`config.mk`:
```
export PLATFORM = asap7
export DESIGN_NAME = medidor_frecuencia
export DESIGN_NICKNAME = d
export VERILOG_FILES = /design/src/rtl/medidor_frecuencia.sv
export SDC_FILE = /design/constraint.sdc
export NUM_CORES = 1
export LEC_CHECK = 0
export BUFFER_PORTS_ARGS = -buffer_cell BUFx2_ASAP7_75t_R
export CAP_MARGIN = 20
export CORE_UTILIZATION = 30
export CORNER = TC
export DETAILED_ROUTE_END_ITERATION = 12
export SLEW_MARGIN = 30
export SYNTH_ARGS = -nofsm -noshare
export SYNTH_HDL_FRONTEND = slang
export SYNTH_SLANG_ARGS = --single-unit
```
`constraint.sdc`:
```
# times in ps, capacitances in fF
create_clock -name reloj3 -period 470 [get_ports reloj3]
set_clock_uncertainty 5 [all_clocks]
set_input_delay 94 -clock reloj3 [delete_from_list [all_inputs] [get_ports reloj3]]
set_output_delay 94 -clock reloj3 [all_outputs]
set_load 5 [all_outputs]
```
`src/rtl/medidor_frecuencia.sv`:
```
// rtl/medidor_frecuencia.sv - half-period meter for a slow square wave against reloj3
//
// Purpose:
//   Counts reloj3 cycles between consecutive edges (rising or falling) of an
//   asynchronous input and reports that half-period. The result is also
//   compared against an expected half-period, and loss of signal is flagged
//   when no edge arrives within MAX_CUENTA cycles.
//
// Ports:
//   reloj3     in   1      system clock, all logic on its rising edge
//   reset      in   1      asynchronous, active-high reset
//   entrada    in   1      signal under measurement, asynchronous to reloj3
//   medida     out  ANCHO  last measured half-period in reloj3 cycles
//   valido     out  1      one-cycle pulse when medida is updated
//   en_rango   out  1      |medida - ESPERADO| <= TOLERANCIA, updated with medida
//   sin_senal  out  1      no edge seen for MAX_CUENTA cycles

module medidor_frecuencia #(
   parameter int unsigned ANCHO      = 18,
   parameter int unsigned ESPERADO   = 125001,
   parameter int unsigned TOLERANCIA = 50,
   parameter int unsigned MAX_CUENTA = 250000
) (
   input  logic             reloj3,
   input  logic             reset,
   input  logic             entrada,
   output logic [ANCHO-1:0] medida,
   output logic             valido,
   output logic             en_rango,
   output logic             sin_senal
);

   // The comparison is done one bit wider than the counter so that the
   // subtraction never wraps, whichever operand is larger.
   localparam logic [ANCHO:0]   ESPERADO_W   = (ANCHO+1)'(ESPERADO);
   localparam logic [ANCHO:0]   TOLERANCIA_W = (ANCHO+1)'(TOLERANCIA);
   localparam logic [ANCHO-1:0] MAX_W        = ANCHO'(MAX_CUENTA);

   typedef enum logic {
      ESPERA,
      MIDIENDO
   } estado_t;

   estado_t          estado_q;

   // Two-flop synchroniser, one extra stage to compare against, and a
   // registered edge pulse.
   logic             sinc1_q;
   logic             sinc2_q;
   logic             sinc3_q;
   logic             flanco_q;

   logic [ANCHO-1:0] cuenta_q;
   logic [ANCHO-1:0] cuenta_d;
   logic [ANCHO-1:0] medida_q;
   logic             valido_q;
   logic             en_rango_q;
   logic             en_rango_d;
   logic             sin_senal_q;

   logic [ANCHO:0]   cuenta_ext;
   logic [ANCHO:0]   diferencia;

   // Counter: an edge restarts at 1 so that the value seen on the next edge
   // equals the number of cycles between the two edges; otherwise it climbs
   // and sticks at MAX_CUENTA.
   always_comb begin
      cuenta_d = cuenta_q;
      if (flanco_q) begin
         cuenta_d = ANCHO'(1);
      end else if (cuenta_q != MAX_W) begin
         cuenta_d = cuenta_q + 1'b1;
      end
   end

   always_comb begin
      cuenta_ext = {1'b0, cuenta_q};
      diferencia = (cuenta_ext >= ESPERADO_W) ? (cuenta_ext - ESPERADO_W)
                                              : (ESPERADO_W - cuenta_ext);
      en_rango_d = (diferencia <= TOLERANCIA_W);
   end

   always_ff @(posedge reloj3 or posedge reset) begin
      if (reset) begin
         sinc1_q     <= 1'b0;
         sinc2_q     <= 1'b0;
         sinc3_q     <= 1'b0;
         flanco_q    <= 1'b0;
         cuenta_q    <= '0;
         medida_q    <= '0;
         valido_q    <= 1'b0;
         en_rango_q  <= 1'b0;
         sin_senal_q <= 1'b0;
         estado_q    <= ESPERA;
      end else begin
         sinc1_q  <= entrada;
         sinc2_q  <= sinc1_q;
         sinc3_q  <= sinc2_q;
         flanco_q <= sinc2_q ^ sinc3_q;
         cuenta_q <= cuenta_d;
         valido_q <= 1'b0;

         case (estado_q)
            ESPERA: begin
               // First edge only establishes the reference point.
               if (flanco_q) begin
                  estado_q <= MIDIENDO;
               end
            end
            MIDIENDO: begin
               if (cuenta_q == MAX_W) begin
                  // Timeout beats a coincident edge; that edge still becomes
                  // the new reference, so measuring continues from it.
                  sin_senal_q <= 1'b1;
                  estado_q    <= flanco_q ? MIDIENDO : ESPERA;
               end else if (flanco_q) begin
                  medida_q    <= cuenta_q;
                  valido_q    <= 1'b1;
                  en_rango_q  <= en_rango_d;
                  sin_senal_q <= 1'b0;
               end
            end
            default: begin
               estado_q <= ESPERA;
            end
         endcase
      end
   end

   assign medida    = medida_q;
   assign valido    = valido_q;
   assign en_rango  = en_rango_q;
   assign sin_senal = sin_senal_q;

endmodule

```
==> After elaboration in Yosys (flattened, before gate mapping) <==
Cells that the tools add are included.
{ "word_totals": {"register_bits": 44, "output_inout_bits": 21, "word_cells": 34} }
{ "classes": {"n_addsub": 3, "magnitude_cmp": 2, "eq_ne": 2, "mux": 10, "bitwise": 3, "n_reduce_logical": 4} }
{ "op_table": {"columns": ["operator", "count"], "rows": [
  ["two-way mux 18 bit", 2],
  ["less-or-equal comparator 19 x 6 -> 1 bit (second input constant)", 1],
  ["two-way mux 19 bit", 1],
  ["subtractor 17 x 18 -> 19 bit (first input constant)", 1],
  ["subtractor 18 x 17 -> 19 bit (second input constant)", 1],
  ["adder 18 x 1 -> 18 bit (second input constant)", 1],
  ["== test 18 bit (second input constant)", 1],
  ["greater-or-equal comparator 18 x 17 -> 1 bit (second input constant)", 1],
  ["inequality test 18 bit (second input constant)", 1],
  ["two-way mux 1 bit", 6],
  ["nonzero test 2 bit", 2],
  ["AND reduction 3 bit", 1],
  ["NOT 1 bit", 2],
  ["case mux 1 bit (2 select lines)", 1],
  ["AND reduction 2 bit", 1],
  ["bitwise XOR 1 bit", 1]
]} }

==> Longest topological paths before layout <==
Gate-level depths: netlist (run 1).
{ "depth": {"word_depth": 3, "depth_mapped": 11, "ltp_nobuf": 9} }

==> Least setup slack after synthesis (run 1) <==
Ideal clock, no wire load.
{ "synth_timing": {"kind": "register to register", "start": "register cuenta_q[2]", "end": "register cuenta_q[16]", "setup_ps": 19.8, "arrival_time_ps": 401.0, "setup_slack_ps": 44.1, "path_stages_with_launch": 10, "cell_sequence": "DFFASRHQNx1 > BUFx6f > OR5x1 > OR4x1 > OR2x2 > OR3x2 > OR3x1 > OR3x1 > NAND2x1 > AND3x2"} }
{ "synth_between": {"elab_chain_cells": 3, "elab_cells_between_ends": 5, "classes_between": "add/sub (1); eq/ne (1); mux (2); reduce/logical (1)"} }
{ "synth_lines": {"columns": ["element", "line_no", "rtl"], "rows": [
  ["start, declared", "53", "logic [ANCHO-1:0] cuenta_q;"],
  ["start signal, assigned", "100", "cuenta_q <= cuenta_d;"],
  ["adder 18 x 1 -> 18 bit", "72", "cuenta_d = cuenta_q + 1'b1;"],
  ["two-way mux 18 bit", "71", "end else if (cuenta_q != MAX_W) begin"],
  ["two-way mux 18 bit", "69", "if (flanco_q) begin"]
]} }
Several ways; a longest one is shown, not always the timed one. The select of a mux whose other input is x is not followed.
A chain may end at the register's enable or synchronous reset.

==> Final worst setup path (run 1) <==
{ "layout_timing": {"start": "register cuenta_q[0]", "end": "register cuenta_q[16]"} }
Same word-level chain as after synthesis.

==> impl_metrics.tcl, run 1 <==
set metrics [dict create \
    status "finished clean" \
    pwr_density_cell_nw_per_um2 4790 \
    layout.nets 373 \
    cts.clk_slew.worst_paths_ps 26 \
    fmax_mhz 2340 \
    rr_startpoint "cuenta_q[0]$_DFFE_PP0P_" \
    rsz0062_at_grt "no" \
    grt_max_degree 45 \
    max-clock-path-buffers 2 \
    period_needed_ps 427 \
    netlist_instances 304 \
    wirelength_m2_um 306 \
    cp.depth 8 \
    p_sw_share_pct 37.0 \
    synthXorXnorAreaFrac_pct 4.66 \
    syn_area_per_cell_um2 0.136 \
    cts_tree "built" \
    grt_overflow 0 \
    antennaDiodeCount 0 \
    wire_per_inst_um 1.67 \
    portBuffers 23 \
    die_h_um 13.7 \
    vias_per_cell 6.23 \
    finalCritPeriodShare_pct 90.8 \
    worstPathMaxFanout 9 \
    min_from "entrada" \
    start_util_pct 30.5 \
    vias 2848 \
    synth_compound_area_share_pct 19.0 \
    slew_violations 0 \
    synth_comb_area_leader "simple AND/OR/NAND/NOR gates" \
    p_leak_nw 36.4 \
    final_antenna_net_count 0 \
    io_pins 24 \
    critPathBufInv 0 \
    reg2reg_depth 8 \
    wl_m4_um 50 \
    post-route-util_pct 35.3 \
    grt_pass1_vias 2677 \
    p_int_w 0.000144 \
    dp_hpwl_um 577 \
    routed_wl_um 763 \
    p_clk_share_pct 28.9 \
    cts-resized-gates 0 \
    cts_buffers 5 \
    crit_family "simple AND/OR/NAND/NOR gates" \
    fillCellCount 664 \
    cts_sinks 44 \
    hold_path.class "in2reg" \
    crit_top_cell "OR3x1" \
    switching_power_w 0.0000848 \
    postCtsSetupBuffers 0 \
    synth_seq_area_share_pct 40.4 \
    max_slew.worst_pin.slew_ps 193 \
    end_kind "flip-flop" \
    chipWidth_um 13.7 \
    vdd_drop_max_uv 2050 \
    worstSetupStartpointType "flip-flop" \
    hold_depth 1 \
    max_cap_violations 0 \
    cts_hold_buffers 0 \
    drc 0 \
    seqPwrFrac_pct 41.6 \
    gp_congestion 0.539 \
    synth_area_um2 41.3 \
    core_um2 135 \
    drive_above_1_share_pct 30.2 \
    multi_input_area_um2 21.0 \
    crit_required_ps 508 \
    cts_root_buffer "BUFx4" \
    yosysWarnings 1 \
    worstPathArrival_ps 465 \
    hold_end "sinc1_q$_DFF_PP0_" \
    setup_viol 0 \
    synthSimpleGateAreaFrac_pct 27.1 \
    clk_latency_ps 59 \
    ys_types 35 \
    grt_pass1_wl_mm 1.27 \
    dr.first_iter.drc_count 53 \
    synthAdderAreaFrac_pct 0 \
    register_area_um2 16.7 \
    syn2layout_area_growth_pct 15.9 \
    wl_m3_um 386 \
    htree_levels 2 \
    die-area_um2 189 \
    crit_chain "OR5x1, OR4x1, OR2x2, OR3x2, OR3x1, OR3x1, NAND2x1, AND3x2" \
    path_class "reg2reg" \
    final_hold_viol_count 0 \
    final_cell_mix "DFFASRHQNx1 (44), TIEHIx1 (44), INVx1 (37), NAND2x1 (37), OA21x2 (24)" \
    fin_tns_setup_ps 0 \
    slowest_delay_ps 95 \
    grt_usage_pct 5.15 \
    worstReg2RegEnd "cuenta_q[16]$_DFFE_PP0P_" \
    slew_headroom_pct 39.8 \
    rrSetupSlack_ps 43 \
    row_count 43 \
    dr.pass1.iters 2 \
    synth-seq-cells 44 \
    crit_path_top_delay_cell "DFFASRHQNx1" \
    combinationalPowerShare_pct 29.5 \
]
-- layer usage --
metal | part of all wire, % | up-vias | global-route usage (%)
M7 | 0 | - | 0
M5 | 2.5 | 0 | 1.72
M1 | - | 1107 | -
M2 | 40 | 1599 | 11.6
M3 | 51 | 121 | 10.4
M4 | 6.6 | 21 | 1.42
M6 | 0 | 0 | 0
-- state kept, by name, indices dropped and copies added (netlist names) --
name       flops
cuenta_q      18
en_rango       1
estado_q       1
flanco_q       1
medida        18
sin_senal      1
sinc1_q        1
sinc2_q        1
sinc3_q        1
valido         1
-- how the worst max path moves through the flow --
stage | slack [ps] | from | end
after floorplan | 44 | cuenta_q[2]$_DFFE_PP0P_ | cuenta_q[16]$_DFFE_PP0P_
after global placement | 52 | cuenta_q[0]$_DFFE_PP0P_ | cuenta_q[16]$_DFFE_PP0P_
after detailed placement | 47 | cuenta_q[0]$_DFFE_PP0P_ | cuenta_q[16]$_DFFE_PP0P_
after CTS | 43 | cuenta_q[0]$_DFFE_PP0P_ | cuenta_q[16]$_DFFE_PP0P_
after global routing | 32 | cuenta_q[0]$_DFFE_PP0P_ | cuenta_q[16]$_DFFE_PP0P_
final | 43 | cuenta_q[0]$_DFFE_PP0P_ | cuenta_q[16]$_DFFE_PP0P_
-- cell families (layout without fill, tap and decap cells) --
| kind of cell | count (synthesis) | count (layout) |
|---|---|---|
| xor gates and xnor gates | 12 | 12 |
| buffers and inverters | 63 | 87 |
| DFF | 44 | 44 |
| AOI/OAI and AO/OA | 68 | 68 |
| and+or+nand+nor | 116 | 116 |
| other | 1 | 44 |
-- worst register-to-register path: cells and delay by family (launching register included) --
family | cells | stage delay, ps
flops | 1 | 95
simple gates | 8 | 312
-- synthesized netlist by cell type --
| library cell | count | share of area, % |
|---|---|---|
| AO31x2 | 2 | 1.1 |
| NOR3x1 | 3 | 1.2 |
| NOR2x1 | 5 | 1.1 |
| OA22x2 | 2 | 0.71 |
| AOI21x1 | 3 | 0.85 |
| BUFx3 | 3 | 0.64 |
| NAND2x1 | 37 | 7.8 |
| OA21x2 | 24 | 5.9 |
| AOI211x1 | 2 | 0.85 |
| OAI21x1 | 5 | 1.4 |
| AND2x2 | 10 | 2.1 |
| BUFx6f | 1 | 0.35 |
| INVx1 | 38 | 4.0 |
| OR4x1 | 4 | 0.99 |
| XOR2x2 | 3 | 1.2 |
| OR5x1 | 3 | 0.85 |
| AO211x2 | 2 | 1.1 |
| OAI22x1 | 1 | 0.35 |
| OA31x2 | 1 | 0.53 |
| DFFASRHQNx1 | 44 | 40 |
| OR2x2 | 6 | 1.3 |
| OR3x1 | 11 | 2.3 |
| AND3x2 | 1 | 0.25 |
| OR3x2 | 1 | 0.25 |
| AO21x1 | 19 | 4.0 |
| BUFx2 | 21 | 3.7 |
| TIEHIx1 | 1 | 0.11 |
| AND3x1 | 21 | 4.4 |
| AO32x1 | 5 | 1.4 |
| AND4x1 | 8 | 2.0 |
| XNOR2x2 | 9 | 3.5 |
| AO221x1 | 2 | 0.71 |
| AND5x1 | 1 | 0.28 |
| AND5x2 | 1 | 0.71 |
| NAND3x1 | 4 | 1.6 |
-- per-stage QoR --
stage                     cell area [um^2]  hold WS [ps]  setup slack (ps)  total power [W]  std cells
final                                 47.9          27.5              43.1         0.000229        457
after global routing                  47.9          23.3              32.4         0.000239        457
after floorplan                       43.2          41.6              44.1         0.000154        347
after detailed placement              47.0          42.0              47.4         0.000166        449
after CTS                             47.9          25.5              42.8         0.000232        457
after global placement                47.0          42.0              51.7         0.000165        449
-- final cells by class --
cell class / count / share of cell area [%]
clock inverters: 2 / 0.366
well taps: 86 / 5.24
inverters: 38 / 3.50
repair buffers: 41 / 6.79
clock buffers: 6 / 1.43
multi-input cells: 196 / 43.8
flip-flops and latches: 44 / 34.8
tie cells: 44 / 4.02
-- power groups by stage --
| stage | logic, W | registers (W) | clock network (W) |
|---|---|---|---|
| after floorplan | 0.0000575 | 0.0000961 | 0 |
| after global placement | 0.0000675 | 0.0000979 | 0 |
| after detailed placement | 0.0000679 | 0.0000980 | 0 |
| after CTS | 0.0000681 | 0.0000955 | 0.0000688 |
| after global routing | 0.0000713 | 0.0000959 | 0.0000716 |
| final | 0.0000675 | 0.0000954 | 0.0000663 |
(Power assumes the default switching activity.)
==> run 2, diff against run 1 <==
Settings changed: ABC_AREA set to 1.
==> run 2 against run 1 <==
Cell area increased by 19%. Synthesized cell count rose by 38%. Highest routed layer unchanged. Non-clock buffer count down 7. Synthesized area rose by 24%.
==> impl_metrics.tcl, run 2 <==
set metrics [dict create \
    status "finished clean" \
    cts-resized-gates 0 \
    synthArstFlopShare_pct 100 \
    cts_tree "built" \
    grt_pass1_wl_mm 1.59 \
    fillCellCount 849 \
    multi_input_area_um2 28.9 \
    crit_family "simple AND/OR/NAND/NOR gates" \
    dp_hpwl_um 770 \
    cts_buffers 5 \
    htree_levels 2 \
    finalCritPeriodShare_pct 87.9 \
    cts_hold_buffers 0 \
    synth_commonest_cells "INVx1 (67), NAND2x1 (62), NOR2x1 (50), DFFASRHQNx1 (44), AO21x1 (33)" \
    critPathBufInv 0 \
    vias 3499 \
    hold_path.class "in2reg" \
    io_pins 24 \
    worstSetupStartpointType "flip-flop" \
    grt_usage_pct 5.32 \
    synth_area_um2 51.2 \
    period_needed_ps 413 \
    postCtsSetupBuffers 0 \
    layout.nets 484 \
    portBuffers 23 \
    worstPathMaxFanout 12 \
    end_kind "flip-flop" \
    fin_tns_setup_ps 0 \
    start_util_pct 30.4 \
    fmax_mhz 2420 \
    final_cell_mix "INVx1 (66), NAND2x1 (62), NOR2x1 (50), DFFASRHQNx1 (44), TIEHIx1 (44)" \
    yosys.cell_count.top_type "INVx1" \
    dp.cells 570 \
    die-area_um2 227 \
    yosysWarnings 1 \
    grt_pass1_vias 3183 \
    antennaDiodeCount 0 \
    netlist_instances 418 \
    slew_headroom_pct 37.7 \
    cts_sinks 44 \
    register_area_um2 16.7 \
    grt_busiest_layer "M2" \
    drc 0 \
    crit_top_cell "NAND2x1" \
    synth_area_leaders "DFFASRHQNx1 (33%), NAND2x1 (11%), NOR2x1 (8.5%)" \
    cts.clk_slew.worst_paths_ps 26 \
    whs_ps 29.8 \
    core_um2 169 \
    chipWidth_um 15.1 \
    final_hold_viol_count 0 \
    layout.cells.non_filler 578 \
    row_count 48 \
    syn_area_per_cell_um2 0.123 \
    worstPathArrival_ps 452 \
    synth-seq-cells 44 \
    crit_chain "NOR2x2, NAND2x2, NOR2x2, NAND2x1, NOR2x2, NOR2x2, NAND2x1, NAND2x1, NOR2x1, NOR2x1, NAND2x1, NOR2x1, NAND2x1, OAI21x1" \
    vdd_drop_max_uv 1180 \
    clk_latency_ps 57 \
    grt_use_m2_pct 12.8 \
    grt_overflow 0 \
    p_leak_nw 45.5 \
    grt_max_degree 45 \
    pwr_density_cell_nw_per_um2 3970 \
    max_slew.worst_pin.slew_ps 199 \
    vias_per_cell 6.05 \
    final_antenna_net_count 0 \
    post-synth-top-area-cell "DFFASRHQNx1" \
    path_class "reg2reg" \
    dr.pass1.iters 3 \
    cts_root_buffer "BUFx4" \
    drive_above_1_share_pct 18.0 \
    gp_congestion 0.568 \
    slew_violations 0 \
    power_w 0.000227 \
    slowest_delay_ps 91 \
    die_h_um 15.1 \
    setup_viol 0 \
    crit_path_top_delay_cell "DFFASRHQNx1" \
    rrSetupSlack_ps 57 \
    wire_per_inst_um 1.67 \
    max-clock-path-buffers 2 \
    ys_types 32 \
    m4_usage_pct 1.46 \
    use_m3_pct 10.9 \
    rsz0062_at_grt "no" \
    yosysTopAreaCellShare_pct 32.6 \
    syn2layout_area_growth_pct 11.5 \
    synth_seq_area_share_pct 32.6 \
    synth_flop_cell "DFFASRHQNx1" \
    max_cap_violations 0 \
    final_common_cell "INVx1" \
    dr.first_iter.drc_count 55 \
    routed_wl_um 966 \
    crit_required_ps 508 \
]
run 2: final timing paths:
check / cells past startpoint / startpoint / endpoint
min in group asynchronous: 2 / reset / medida[13]$_DFFE_PP0P_
max: 14 / cuenta_q[13]$_DFFE_PP0P_ / en_rango$_DFFE_PP0P_
min reg2reg: 1 / sinc1_q$_DFF_PP0_ / sinc2_q$_DFF_PP0_
min: 1 / entrada / sinc1_q$_DFF_PP0_
max in group asynchronous: 2 / reset / medida[2]$_DFFE_PP0P_
max reg2reg: 14 / cuenta_q[13]$_DFFE_PP0P_ / en_rango$_DFFE_PP0P_
run 2: routing by layer:
layer / routed length [um] / part of all wire (%)
M7: 0 / 0
M6: 0 / 0
M5: 8 / 0.83
M4: 50 / 5.2
M3: 490 / 51
M2: 418 / 43
run 2: through the flow:
step / worst slack (ps) / area, um^2 / utilization, %
global route: 40.5 / 57.1 / 33.9
floorplan: 118 / 53.1 / -
global placement: 68.1 / 56.3 / 33.4
detailed placement: 58.9 / 56.3 / 33.4
CTS: 59.8 / 57.1 / 33.9
finish: 56.8 / 57.1 / 33.9
run 2: logic make-up after synthesis:
family	count (synthesis)	share of synthesized area, %
simple gates	185	36.3
buf+inv	94	11.0
compound gates	91	19.2
flops	44	32.6
xor+xnor	3	0.939
other cells	1	0.0854
run 2: power breakdown:
part	switching, W	leakage [nW]	internal, W
combinational	0.0000483	38.0	0.0000239
sequential	0.00000900	6.58	0.0000798
clock	0.0000349	0.972	0.0000306
run 2: layout make-up:
class | instances | area share [%]
Clock buffer | 8 | 1.45
Inverter | 73 | 5.82
Multi-Input combinational cell | 279 | 50.5
Sequential cell | 44 | 29.2
Tap cell | 96 | 4.90
Tie cell | 44 | 3.37
Timing Repair Buffer | 34 | 4.72
==> run 3, diff against run 2 <==
Settings changed: ABC_AREA 1 to not set, CORE_ASPECT_RATIO set to 1.2.
==> run 3 against run 2 <==
Cell area shrank 16%. Via count down 19%. Critical path depth fell by 6. Setup slack got worse by 13 ps. Hold slack worse by 1.7 ps. Sequential power increased by 8.6%. First-iteration DRC count increased by 22%. Register-to-register slack worse by 13 ps. Critical path type unchanged.
==> impl_metrics.tcl, run 3 (same netlist as run 1, synthesis figures left out) <==
set metrics [dict create \
    vias 2842 \
    cts.clk_slew.worst_paths_ps 26 \
    portBuffers 23 \
    grt_usage_pct 5.04 \
    reg2reg_depth 8 \
    placedInstanceArea_um2 47.1 \
    vias_per_cell 6.14 \
    row_count 47 \
    worstPathArrival_ps 463 \
    worstReg2RegEnd "cuenta_q[16]$_DFFE_PP0P_" \
    min_from "entrada" \
    cts_hold_buffers 0 \
    fin_tns_setup_ps 0 \
    p_leak_nw 36.0 \
    dr.pass1.iters 4 \
    pwr_density_cell_nw_per_um2 4790 \
    routed_wl_um 762 \
    slew_violations 0 \
    core_um2 135 \
    cts_tree "built" \
    crit_required_ps 507 \
    fmax_mhz 2350 \
    antennaDiodeCount 0 \
    setup_viol 0 \
    syn2layout_area_growth_pct 16.1 \
    final_cell_mix "DFFASRHQNx1 (44), TIEHIx1 (44), INVx1 (37), NAND2x1 (37)" \
    worstSetupStartpointType "flip-flop" \
    wire_per_inst_um 1.65 \
    status "finished clean" \
    cts_buffers 5 \
    max_cap_violations 0 \
    worstPathMaxFanout 9 \
    final_hold_viol_count 0 \
    max_slew.worst_pin.slew_ps 187 \
    postCtsSetupBuffers 0 \
    rrSetupSlack_ps 44 \
    cts_sinks 44 \
    drive_above_1_share_pct 29.8 \
    gp_congestion 0.550 \
    end_kind "flip-flop" \
    rr_startpoint "cuenta_q[1]$_DFFE_PP0P_" \
    vdd_drop_max_uv 1600 \
    period_needed_ps 426 \
    dr.first_iter.drc_count 67 \
    crit_chain "OR5x1, OR4x1, OR2x2, OR3x2, OR3x1, OR3x1, NAND2x1, AND3x2" \
    grt_pass1_vias 2616 \
    die-area_um2 189 \
    rsz0062_at_grt "no" \
    start_util_pct 30.6 \
    chipWidth_um 12.7 \
    slowest_delay_ps 94 \
    hold_end "sinc1_q$_DFF_PP0_" \
    io_pins 24 \
    die_h_um 14.9 \
    crit_path_top_delay_cell "DFFASRHQNx1" \
    grt_max_degree 45 \
    grt_overflow 0 \
    crit_top_cell "OR3x1" \
    hold_path.class "in2reg" \
    design_area_um2 47.9 \
    hold_depth 1 \
    final_antenna_net_count 0 \
    grt_pass1_wl_mm 1.28 \
    cts_root_buffer "BUFx4" \
    dp_hpwl_um 584 \
    clk_latency_ps 58 \
    layout.nets 371 \
    slew_headroom_pct 41.5 \
    finalCritPeriodShare_pct 90.6 \
    max-clock-path-buffers 2 \
    drc 0 \
    path_class "reg2reg" \
    htree_levels 2 \
    cts-resized-gates 0 \
]
## run 3: cell types whose count changed in the layout (fill, tap and decap cells not counted), moves of 14 or more
cell | previous run | this run
AOI21x1 | 25 | 3
NAND2x1 | 62 | 37
INVx1 | 66 | 37
AO21x1 | 33 | 19
NOR2x1 | 50 | 5
OAI21x1 | 21 | 5
OA21x2 | 7 | 24
## run 3: worst max path at each step
| stage | from | endpoint | slack (ps) | depth (start not counted) |
|---|---|---|---|---|
| after detailed placement | cuenta_q[0]$_DFFE_PP0P_ | cuenta_q[16]$_DFFE_PP0P_ | 47 | 8 |
| after global routing | cuenta_q[1]$_DFFE_PP0P_ | cuenta_q[16]$_DFFE_PP0P_ | 32 | 8 |
| after CTS | cuenta_q[1]$_DFFE_PP0P_ | cuenta_q[16]$_DFFE_PP0P_ | 43 | 8 |
| final | cuenta_q[1]$_DFFE_PP0P_ | cuenta_q[16]$_DFFE_PP0P_ | 44 | 8 |
| after floorplan | cuenta_q[2]$_DFFE_PP0P_ | cuenta_q[16]$_DFFE_PP0P_ | 44 | 9 |
| after global placement | cuenta_q[1]$_DFFE_PP0P_ | cuenta_q[16]$_DFFE_PP0P_ | 53 | 8 |
## run 3: report_power, final
part	switching (W)	total, W	internal (W)
Combinational	0.0000410	0.0000667	0.0000256
Sequential	0.00000626	0.0000964	0.0000901
Clock	0.0000355	0.0000667	0.0000311
Total	0.0000828	0.000230	0.000147
## run 3: layer usage
| metal | wire [um] | track usage (%) | up-vias |
|---|---|---|---|
| M3 | 407 | 10.9 | 125 |
| M4 | 45 | 0.900 | 25 |
| M5 | 19 | 1.53 | 0 |
| M1 | - | - | 1103 |
| M2 | 289 | 11.0 | 1589 |
| M6 | 0 | 0 | 0 |
| M7 | 0 | 0 | - |
## run 3: area by class of cell
| cell class | count | area, um^2 |
|---|---|---|
| well taps | 94 | 2.74 |
| multi-input cells | 196 | 21.0 |
| clock inverters | 1 | 0.0729 |
| fillers | 669 | 87.1 |
| flip-flops and latches | 44 | 16.7 |
| tie cells | 44 | 1.92 |
| repair buffers | 39 | 3.08 |
| inverters | 38 | 1.68 |
| clock buffers | 7 | 0.787 |
## run 3: critical path: cells and delay by family, from the launching register on
family | cells | cell delay (ps)
simple gates | 8 | 309
flops | 1 | 94
## run 3: metrics by stage
stage	setup slack [ps]	power (W)	util, %	hold slack [ps]	std cells
CTS	42.5	0.000233	35.5	27.3	463
global route	31.6	0.000239	35.5	25.6	463
finish	44.0	0.000230	35.5	28.1	463
global placement	53.1	0.000165	34.9	43.0	455
floorplan	44.1	0.000154	-	41.6	347
detailed placement	47.0	0.000166	34.9	43.6	455
